<file path="src/rtl/multicycle_controller.sv">
// Multicycle RV32I control FSM: Moore-style datapath selects plus a shared memory req/ready handshake.
// Defining MCC_PERF_CNT_EN adds cycle_cnt / instret_cnt performance counters.
module multicycle_controller (
    input  logic        clk,
    input  logic        rst,
    input  logic [6:0]  opcode,
    input  logic [2:0]  funct3,
    input  logic        funct7b5,
    input  logic        alu_zero,
    input  logic        mem_ready,
    output logic        mem_req,
    output logic        mem_write,
    output logic        adr_src,
    output logic        ir_write,
    output logic        pc_write,
    output logic        reg_write,
    output logic [1:0]  alu_src_a,
    output logic [1:0]  alu_src_b,
    output logic [1:0]  result_src,
    output logic [2:0]  imm_src,
    output logic [2:0]  alu_ctrl,
`ifdef MCC_PERF_CNT_EN
    output logic [31:0] cycle_cnt,
    output logic [31:0] instret_cnt,
`endif
    output logic        illegal_instr
);

    localparam logic [6:0] OP_LOAD  = 7'b0000011;
    localparam logic [6:0] OP_STORE = 7'b0100011;
    localparam logic [6:0] OP_R     = 7'b0110011;
    localparam logic [6:0] OP_I     = 7'b0010011;
    localparam logic [6:0] OP_BR    = 7'b1100011;
    localparam logic [6:0] OP_JAL   = 7'b1101111;

    localparam logic [2:0] ALU_ADD = 3'b000;
    localparam logic [2:0] ALU_SUB = 3'b001;
    localparam logic [2:0] ALU_AND = 3'b010;
    localparam logic [2:0] ALU_OR  = 3'b011;
    localparam logic [2:0] ALU_SLT = 3'b101;

    typedef enum logic [3:0] {
        S_FETCH    = 4'd0,
        S_DECODE   = 4'd1,
        S_MEMADR   = 4'd2,
        S_MEMREAD  = 4'd3,
        S_MEMWB    = 4'd4,
        S_MEMWRITE = 4'd5,
        S_EXECR    = 4'd6,
        S_EXECI    = 4'd7,
        S_ALUWB    = 4'd8,
        S_BEQ      = 4'd9,
        S_JAL      = 4'd10,
        S_TRAP     = 4'd11
    } state_t;

    state_t     r_state;
    state_t     w_next_state;
    logic       w_alu_f3_legal;
    logic [2:0] w_alu_op;
    logic [2:0] w_imm_dec;

    always_ff @(posedge clk or posedge rst) begin
        if (rst) r_state <= S_FETCH;
        else     r_state <= w_next_state;
    end

    assign w_alu_f3_legal = (funct3 == 3'b000) || (funct3 == 3'b010) ||
                            (funct3 == 3'b110) || (funct3 == 3'b111);

    always_comb begin
        w_next_state = r_state;
        case (r_state)
            S_FETCH:    if (mem_ready) w_next_state = S_DECODE;
            S_DECODE: begin
                case (opcode)
                    OP_LOAD, OP_STORE: w_next_state = S_MEMADR;
                    OP_R:    w_next_state = w_alu_f3_legal ? S_EXECR : S_TRAP;
                    OP_I:    w_next_state = w_alu_f3_legal ? S_EXECI : S_TRAP;
                    OP_BR:   w_next_state = (funct3 == 3'b000) ? S_BEQ : S_TRAP;
                    OP_JAL:  w_next_state = S_JAL;
                    default: w_next_state = S_TRAP;
                endcase
            end
            S_MEMADR:   w_next_state = (opcode == OP_LOAD) ? S_MEMREAD : S_MEMWRITE;
            S_MEMREAD:  if (mem_ready) w_next_state = S_MEMWB;
            S_MEMWB:    w_next_state = S_FETCH;
            S_MEMWRITE: if (mem_ready) w_next_state = S_FETCH;
            S_EXECR:    w_next_state = S_ALUWB;
            S_EXECI:    w_next_state = S_ALUWB;
            S_ALUWB:    w_next_state = S_FETCH;
            S_BEQ:      w_next_state = S_FETCH;
            S_JAL:      w_next_state = S_ALUWB;
            S_TRAP:     w_next_state = S_TRAP;
            default:    w_next_state = S_FETCH;
        endcase
    end

    // funct7b5 selects sub only for register-register ops; addi ignores it.
    always_comb begin
        case (funct3)
            3'b000:  w_alu_op = (r_state == S_EXECR && funct7b5) ? ALU_SUB : ALU_ADD;
            3'b010:  w_alu_op = ALU_SLT;
            3'b110:  w_alu_op = ALU_OR;
            3'b111:  w_alu_op = ALU_AND;
            default: w_alu_op = ALU_ADD;
        endcase
    end

    always_comb begin
        case (opcode)
            OP_STORE: w_imm_dec = 3'b001;
            OP_BR:    w_imm_dec = 3'b010;
            OP_JAL:   w_imm_dec = 3'b011;
            default:  w_imm_dec = 3'b000;
        endcase
    end

    // Every output is forced low during reset so an in-flight memory request is dropped at once.
    always_comb begin
        mem_req       = 1'b0;
        mem_write     = 1'b0;
        adr_src       = 1'b0;
        ir_write      = 1'b0;
        pc_write      = 1'b0;
        reg_write     = 1'b0;
        alu_src_a     = 2'b00;
        alu_src_b     = 2'b00;
        result_src    = 2'b00;
        imm_src       = 3'b000;
        alu_ctrl      = ALU_ADD;
        illegal_instr = 1'b0;
        if (!rst) begin
            if (r_state != S_TRAP) imm_src = w_imm_dec;
            case (r_state)
                S_FETCH: begin
                    mem_req    = 1'b1;
                    alu_src_b  = 2'b10;
                    result_src = 2'b10;
                    ir_write   = mem_ready;
                    pc_write   = mem_ready;
                end
                S_DECODE: begin
                    alu_src_a = 2'b01;
                    alu_src_b = 2'b01;
                end
                S_MEMADR: begin
                    alu_src_a = 2'b10;
                    alu_src_b = 2'b01;
                end
                S_MEMREAD: begin
                    mem_req = 1'b1;
                    adr_src = 1'b1;
                end
                S_MEMWB: begin
                    result_src = 2'b01;
                    reg_write  = 1'b1;
                end
                S_MEMWRITE: begin
                    mem_req   = 1'b1;
                    mem_write = 1'b1;
                    adr_src   = 1'b1;
                end
                S_EXECR: begin
                    alu_src_a = 2'b10;
                    alu_ctrl  = w_alu_op;
                end
                S_EXECI: begin
                    alu_src_a = 2'b10;
                    alu_src_b = 2'b01;
                    alu_ctrl  = w_alu_op;
                end
                S_ALUWB:  reg_write = 1'b1;
                S_BEQ: begin
                    alu_src_a = 2'b10;
                    alu_ctrl  = ALU_SUB;
                    pc_write  = alu_zero;
                end
                S_JAL: begin
                    alu_src_a = 2'b01;
                    alu_src_b = 2'b10;
                    pc_write  = 1'b1;
                end
                S_TRAP:   illegal_instr = 1'b1;
                default: ;
            endcase
        end
    end

`ifdef MCC_PERF_CNT_EN
    logic [31:0] r_cycle_cnt;
    logic [31:0] r_instret_cnt;
    logic        w_retire;

    assign w_retire = (w_next_state == S_FETCH) &&
                      ((r_state == S_MEMWB) || (r_state == S_MEMWRITE) ||
                       (r_state == S_ALUWB) || (r_state == S_BEQ));

    always_ff @(posedge clk or posedge rst) begin
        if (rst) begin
            r_cycle_cnt   <= 32'd0;
            r_instret_cnt <= 32'd0;
        end else begin
            if (r_state != S_TRAP) r_cycle_cnt <= r_cycle_cnt + 32'd1;
            if (w_retire)          r_instret_cnt <= r_instret_cnt + 32'd1;
        end
    end

    assign cycle_cnt   = r_cycle_cnt;
    assign instret_cnt = r_instret_cnt;
`endif

endmodule

</file>
<file path="config.mk">
export PLATFORM = asap7
export DESIGN_NAME = multicycle_controller
export DESIGN_NICKNAME = d
export VERILOG_FILES = /design/src/rtl/multicycle_controller.sv
export SDC_FILE = /design/constraint.sdc
export NUM_CORES = 1
export LEC_CHECK = 0
export BUFFER_PORTS_ARGS = -buffer_cell BUFx2_ASAP7_75t_R
export CAP_MARGIN = 5
export CORE_MARGIN = 1.2
export CORE_UTILIZATION = 38
export CORNER = BC
export DETAILED_ROUTE_END_ITERATION = 10
export MAX_ROUTING_LAYER = M5
export PLACE_DENSITY_LB_ADDON = 0.08
export SLEW_MARGIN = 15
export SYNTH_ARGS = -nofsm -noshare
export SYNTH_HDL_FRONTEND = slang
export SYNTH_SLANG_ARGS = --single-unit
</file>
<file path="constraint.sdc">
# times in ps, capacitances in fF
create_clock -name clk -period 330 [get_ports clk]
set_input_delay 49.5 -clock clk [delete_from_list [all_inputs] [get_ports clk]]
set_output_delay 49.5 -clock clk [all_outputs]
set_load 2 [all_outputs]
</file>
==> results of run 1 <==
==> final cells by class <==
type	count	share of cell area, %
timing repair buffer	33	17.7
tap	36	7.68
clock buffer	3	1.60
tie	5	1.60
inverter	12	4.27
multi-input combinational	74	56.0
sequential	4	11.1
==> metrics by stage <==
stage	worst slack [ps]	cells	area (sq um)
after CTS	65.3	167	13.7
final	64.8	167	13.7
after detailed placement	93.0	164	13.4
after global placement	95.8	164	13.4
after floorplan	130	101	10.5
after global routing	56.8	167	13.7
==> power breakdown <==
part / internal [W] / switching [W]
combinational: 0.000107 / 0.0000872
clock: 0.0000120 / 0.00000732
sequential: 0.0000286 / 0.0000237
total: 0.000148 / 0.000118
==> worst reg2reg max path, delay by kind of cell, from the launching register on <==
family	cells	stage delay, ps
AO/OA/AOI/OAI	3	60
buffers and inverters	2	59
flip-flops	1	38
AND/OR/NAND/NOR	1	32
==> final timing paths <==
| check | start | endpoint | slack (ps) | cells after the start |
|---|---|---|---|---|
| min in group clk | opcode[4] | r_state[2]$_DFFE_PP0P_ | 54 | 4 |
| max in group asynchronous | rst | r_state[2]$_DFFE_PP0P_ | 279 | 2 |
| min reg2reg | r_state[2]$_DFFE_PP0P_ | r_state[2]$_DFFE_PP0P_ | 66 | 1 |
| min | rst | r_state[0]$_DFFE_PP0P_ | 38 | 2 |
| max | r_state[0]$_DFFE_PP0P_ | imm_src[1] | 65 | 6 |
| max reg2reg | r_state[1]$_DFFE_PP0P_ | r_state[1]$_DFFE_PP0P_ | 129 | 6 |
==> routing by layer <==
metal	share of wire (%)	GRT usage, %
M5	6.8	3.40
M3	44	10.3
M7	0	-
M4	9.1	2.54
M2	39	12.2
M6	0	-
==> cell usage in the layout, fill, tap and decap left out <==
cell and count:
AO21x1 8, XNOR2x2 2, XOR2x2 1, DFFASRHQNx1 4, AO32x1 2, AOI21x1 1
AND4x1 9, AND3x1 14, AND3x2 1, AND2x2 8, OR5x1 2, OR3x1 1
INVx5 1, TIEHIx1 4, OA21x2 5, INVx1 11, NOR3x1 1, AO221x2 1
NOR2x1 5, BUFx3 1, NAND2x1 2, TIELOx1 1, AO22x1 1, OA211x2 7
BUFx2 35, OAI21x1 1, AOI221x1 1, AND2x4 1
==> kinds of logic after synthesis <==
group / count (synthesis) / share of synthesized area (%)
compound gates: 27 / 28.8
simple gates: 44 / 40.4
flops: 4 / 14.6
xor+xnor: 3 / 4.64
other cells: 2 / 0.844
buf+inv: 18 / 10.7
==> qor.csv, run 1 <==
metric;value;unit
Die Ht;7.62;um
Synth top area share;14.6;%
drt drc;0;
# hold bufs at CTS;0;
Port Buffers;32;
Tightest Pin Transition;78.4;ps
Final Util;54.8;%
dominant synthesized flop cell;DFFASRHQNx1;
CP Class;flip-flop to primary output;
M2 wire length;104;um
routability cong.;0.510;
fin. max-slew vios;0;
Routed Antenna Nets;0;
max reg flops;4;
sequential area share after synthesis;14.6;%
worst path bufs/invs;2;
Slew headroom;75.5;%
Root Driver;BUFx2;
DP HPWL;214;um
Async S/R FF share, synth;100;%
synth top area cells;DFFASRHQNx1, AND3x1, AND4x1, OA211x2, AND2x2;
Reg clk slew, reported paths;7;ps
First-pass DRT Iterations;2;
largest net degree at the start of global routing;14;
CP arrival;216;ps
ANT cells;0;
first-pass GRT wire length;450;um
min Tclk post-route;265;ps
routed wl M3;117;um
Warnings, synthesis;1;
Design Power;0.000266;W
outcome;finished clean;
Critical Path RT;281;ps
synthesis-to-finish area growth;31.8;%
# clock sinks;4;
H-Tree Level Count;1;
RSZ-0062 raised after global routing;false;
CP top delay family;flip-flops;
post-CTS sizing;0;
top-count cell post-synth;AND3x1;
crit-path max FO;11;
site row count;18;
TritonCTS clock tree;done;
hold_ws;38.2;ps
Power Density;19500;nW/um^2
synth unique cells;29;
Leak;8.22;nW
Fin Setup TNS;0;ps
Core Box Area;24.9;sq um
Max VDD drop;0.00718;V
gr usage total;7.51;%
max-cap check violation count;0;
critical path endpoint category;primary output;
# setup viols final;0;
Inserted Clock Buffers;3;
vias;1067;
die width;7.62;um
Max Clock Freq;3.77;GHz
slowest CP cell;DFFASRHQNx1;
initial core utilization;41.6;%
synthesized instance count;98;
WL per Instance;1.58;um
Final period util;80.4;%
I/O pins;34;
Max Clock Skew;0.844;ps
DIE AREA;58.1;sq um
Largest stage delay, worst path;71;ps
Bufs on Longest Clock Path;2;
HP Class;input pin to async pin;
fillcell total;156;
register area;1.52;sq um
largest registers;r_state (4);
M4 wire length;24;um
Nets;148;
Setup crit start kind;flip-flop;
top cells by count, synth;AND3x1, INVx1, AND4x1;
vias in the first global route;1020;
Yosys top cell by area;DFFASRHQNx1;
Synth Cell Area;10.4;sq um
drt first-iter violations;26;
Yosys reg bits;4;
Clock Latency Late Sink;25;ps
Final Hold Viols;0;
Avg Cell Area, Syn;0.106;sq um
DR vias/cell;6.39;
area of the multi-input gates;7.65;sq um
Largest Register;r_state;
Post-CTS Repair Setup Buffers;0;
crit path cell chain;INVx5 > AND2x2 > AND3x1 > NOR2x1 > OA211x2 > BUFx2;
share of layout cells above drive strength 1;48.1;%
WL final;264;um
grt ovf;0;
No activity file was read; power rests on OpenSTA's default activity.
==> run 2: changes to the inputs <==
- clock period: 330 -> 270 ps (I/O delays scaled with it)
==> run 2 against run 1 <==
Compared with the run above: non-clock buffer count up 2; via count down 1.5%; cell count up 1.2%; critical path depth down 1; core utilization up 0.70 points; count of clock-buffer cells in the layout unchanged; sequential power down 5.7%; hold slack worse by 9.6 ps; setup slack worse by 35 ps; critical endpoint unchanged.
==> qor.csv, run 2 (synthesis results as in run 1) <==
metric;value;unit
crit path from;r_state[2]$_DFFE_PP0P_;
DP HPWL;214;um
crit path cell chain;AND2x2 > AND3x1 > NOR2x1 > OA211x2 > BUFx2;
Inserted Clock Buffers;3;
internal power;0.000185;W
vias;1051;
WL per Instance;1.57;um
dpl cell area;13.6;sq um
grt ovf;0;
gr usage total;7.50;%
Largest Register;r_state;
most frequent cells in the layout;BUFx2, AND3x1, INVx1;
Setup crit start kind;flip-flop;
vias in the first global route;1050;
H-Tree Level Count;1;
DP Worst Slack;58.6;ps
largest net degree at the start of global routing;14;
First-pass DRT Iterations;2;
outcome;finished clean;
Sw Share;44.1;%
commonest non-fill, non-tap cell in the layout;BUFx2;
drt drc;0;
Tightest Pin Transition;74.0;ps
synthesis-to-finish area growth;33.5;%
Core Box Area;24.9;sq um
Clk pwr share;7.1;%
max-cap check violation count;0;
DR vias/cell;6.22;
min Tclk post-route;241;ps
HP Class;input pin to async pin;
share of layout cells above drive strength 1;48.9;%
Max Clock Freq;4.15;GHz
critical path endpoint category;primary output;
CP Class;flip-flop to primary output;
fillcell total;178;
Critical Path RT;230;ps
first-pass GRT wire length;452;um
RSZ-0062 raised after global routing;false;
DIE AREA;58.1;sq um
I/O pins;34;
crit-path max FO;12;
Reg power frac;14.9;%
die width;7.62;um
Power Density;24000;nW/um^2
CP arrival;200;ps
Clock Latency Late Sink;25;ps
WL final;266;um
Leak;8.39;nW
Routed Antenna Nets;0;
Final period util;89.2;%
Post-CTS Repair Setup Buffers;0;
Net Switching;0.000146;W
ANT cells;0;
Slew headroom;76.9;%
slowest CP cell;DFFASRHQNx1;
TritonCTS clock tree;done;
site row count;18;
fin. max-slew vios;0;
Max Clock Skew;1.03;ps
Comb pwr share;78.0;%
slack of the critical path;29.3;ps
Fin Setup TNS;0;ps
# clock sinks;4;
Largest stage delay, worst path;70;ps
Final Instance Area;13.8;sq um
Die Ht;7.62;um
Nets;150;
Max VDD drop;0.00803;V
largest registers;r_state (4);
# setup viols final;0;
Root Driver;BUFx2;
initial core utilization;41.6;%
Final Hold Viols;0;
drt first-iter violations;5;
Worst R2R Start;r_state[2]$_DFFE_PP0P_;
routability cong.;0.509;
# hold bufs at CTS;0;
Bufs on Longest Clock Path;2;
post-CTS sizing;0;
Port Buffers;32;
Reg clk slew, reported paths;7;ps
max reg flops;4;
[run 2: cell types whose count changed in the layout (fill, tap and decap cells not counted), sizes merged]
cell  before  now
BUF       36   38
[run 2: cell type report]
type,count,area [sq um],share of cell area (%)
inverters,12,0.583,4.21
multi-input cells,74,7.65,55.3
repair buffers,35,2.60,18.8
tie cells,5,0.219,1.58
well taps,36,1.05,7.59
flip-flops and latches,4,1.52,11.0
clock buffers,3,0.219,1.58
[run 2: path summary, 6_finish.rpt]
path                                     endpoint  slack [ps]  cells after the start
hold reg to reg            r_state[2]$_DFFE_PP0P_          65                      1
min in group clk           r_state[2]$_DFFE_PP0P_          45                      4
setup / recovery                       imm_src[1]          29                      5
hold / removal             r_state[1]$_DFFE_PP0P_          29                      2
max in group asynchronous  r_state[0]$_DFFE_PP0P_         228                      2
setup reg to reg           r_state[1]$_DFFE_PP0P_          78                      5
[run 2: through the flow]
step / hold WS, ps / total power (W) / utilization, % / cells
final: 28.5 / 0.000332 / 55.5 / 169
after global routing: 29.8 / 0.000346 / 55.5 / 169
after CTS: 28.7 / 0.000332 / 55.5 / 169
after detailed placement: 54.7 / 0.000308 / 54.6 / 166
after global placement: 54.6 / 0.000308 / 54.6 / 166
after floorplan: 37.7 / 0.000266 / - / 101
[run 2: power by group through the flow]
stage	sequential, W	combinational, W	clock, W
global placement	0.0000493	0.000259	0
floorplan	0.0000432	0.000223	0
global route	0.0000501	0.000271	0.0000247
detailed placement	0.0000497	0.000258	0
finish	0.0000493	0.000259	0.0000235
CTS	0.0000495	0.000259	0.0000236
[run 2: metal layers]
layer,routed length (um),track usage (%)
M2,111,12.6
M3,116,10.8
M4,20,1.55
M5,18,3.25
M6,0,-
M7,0,-
[run 2: worst max-delay path, delay by kind of cell (launching register included)]
kind	cells	cell delay [ps]
simple gates	3	61
compound gates	1	26
flops	1	70
buf+inv	1	16
==> run 3: changes to the inputs <==
- PLACE_DENSITY: not set -> 0.66
- PLACE_DENSITY_LB_ADDON: 0.08 -> not set
==> run 3 against run 2 <==
Compared with the run above: via count down 0.86%; setup slack improved by 1.3 ps; combinational power barely moved; register-to-register slack is essentially flat; global-route usage fell by 0.19 points; die area stayed put; wire length is 4.1% lower; first-iteration DRC count rose to 9.4 times the previous value; power down 0.40%; hold slack gained 1.1 ps; clock power barely moved; cell count unchanged; largest power group unchanged.
==> qor.csv, run 3 (synthesis results as in run 1) <==
metric;value;unit
Bufs on Longest Clock Path;2;
ANT cells;0;
synthesis-to-finish area growth;33.5;%
TritonCTS clock tree;done;
Clk pwr share;7.1;%
cell count after placement;166;
die width;7.62;um
fillcell total;163;
Comb pwr share;78.1;%
routability cong.;0.544;
WL final;255;um
routed wl M3;120;um
# setup viols final;0;
internal power;0.000185;W
I/O pins;34;
crit-path max FO;12;
fin. max-slew vios;0;
Die Ht;7.62;um
Nets;150;
drt drc;0;
M2 wire length;95;um
outcome;finished clean;
CP Class;flip-flop to primary output;
Core Box Area;24.9;sq um
largest net degree at the start of global routing;14;
DR vias/cell;6.17;
register area;1.52;sq um
max-cap check violation count;0;
First-pass DRT Iterations;3;
Final Hold Viols;0;
Inserted Clock Buffers;3;
post-CTS sizing;0;
vias in the first global route;1010;
initial core utilization;41.6;%
most frequent cells in the layout;BUFx2, AND3x1, INVx1;
Fin Setup TNS;0;ps
M4 wire length;23;um
Power Density;23900;nW/um^2
share of layout cells above drive strength 1;48.9;%
HP Class;input pin to async pin;
cells on worst reg2reg path;5;
first-pass GRT wire length;436;um
RR Endpoint;r_state[1]$_DFFE_PP0P_;
Clock Latency Late Sink;25;ps
Design Power;0.000330;W
max reg flops;4;
Net Switching;0.000145;W
Max Clock Skew;0.774;ps
Top Layer Used;M5;
WL per Instance;1.51;um
Tightest Pin Transition;73.4;ps
Routed Antenna Nets;0;
largest registers;r_state (4);
Post-CTS Repair Setup Buffers;0;
critical path endpoint category;primary output;
DIE AREA;58.1;sq um
CP arrival;199;ps
Sw Share;43.9;%
Port Buffers;32;
# clock sinks;4;
Reg clk slew, reported paths;7;ps
site row count;18;
DP HPWL;211;um
RSZ-0062 raised after global routing;false;
Reg power frac;14.8;%
Root Driver;BUFx2;
H-Tree Level Count;1;
# hold bufs at CTS;0;
grt ovf;0;
Worst R2R Start;r_state[2]$_DFFE_PP0P_;
Largest Register;r_state;
gr usage total;7.31;%
Leak;8.39;nW
min Tclk post-route;239;ps
Max Clock Freq;4.18;GHz
area of the multi-input gates;7.65;sq um
final instance count without filler cells;169;
Slew headroom;77.1;%
Setup crit start kind;flip-flop;
drt first-iter violations;47;
Max VDD drop;0.0114;V
r2r setup slk;77;ps
Critical Path RT;230;ps
vias;1042;
Final period util;88.7;%
commonest non-fill, non-tap cell in the layout;BUFx2;
## run 3: cell counts in the layout (fill, tap and decap cells not counted)
No cell type changed its count.
## run 3: cell type report
class                      instances  share of cell area (%)
sequential                         4                    11.0
tap                               36                    7.59
timing repair buffer              35                    18.8
multi-input combinational         74                    55.3
clock buffer                       3                    1.58
inverter                          12                    4.21
tie                                5                    1.58
## run 3: critical path: stages, from the launching register on
cell and delay [ps]:
DFFASRHQNx1 69, AND2x2 24, AND3x1 25, NOR2x1 11, OA211x2 27, BUFx2 16
## run 3: stage by stage
| stage | util (%) | cell area, sq um | worst slack, ps | hold WS (ps) |
|---|---|---|---|---|
| global placement | 54.6 | 13.6 | 60.6 | 54.7 |
| CTS | 55.5 | 13.8 | 30.5 | 29.0 |
| detailed placement | 54.6 | 13.6 | 58.3 | 55.0 |
| global route | 55.5 | 13.8 | 23.6 | 29.9 |
| floorplan | - | 10.5 | 79.3 | 37.7 |
| finish | 55.5 | 13.8 | 30.5 | 29.7 |
## run 3: worst max path at each step
stage / startpoint / end / slack (ps) / cells past startpoint
after global routing: r_state[2]$_DFFE_PP0P_ / imm_src[1] / 24 / 5
after global placement: r_state[2]$_DFFE_PP0P_ / imm_src[1] / 61 / 5
after CTS: r_state[2]$_DFFE_PP0P_ / imm_src[1] / 31 / 5
after floorplan: r_state[0]$_DFFE_PP0P_ / imm_src[1] / 79 / 6
final: r_state[2]$_DFFE_PP0P_ / imm_src[1] / 31 / 5
after detailed placement: r_state[2]$_DFFE_PP0P_ / imm_src[1] / 58 / 5
## run 3: power groups by stage
stage          Clock [W]  Sequential, W  Combinational (W)
2_1_floorplan          0      0.0000432           0.000223
3_3_place_gp           0      0.0000489           0.000258
3_5_place_dp           0      0.0000493           0.000258
4_1_cts        0.0000239      0.0000490           0.000259
5_1_grt        0.0000252      0.0000499           0.000271
6_report       0.0000235      0.0000490           0.000258
## run 3: layer usage
layer,GRT usage [%],vias to the layer above
M2,11.9,538
M5,2.53,0
M3,10.9,65
M7,-,-
M4,2.19,16
M1,-,423
M6,-,0
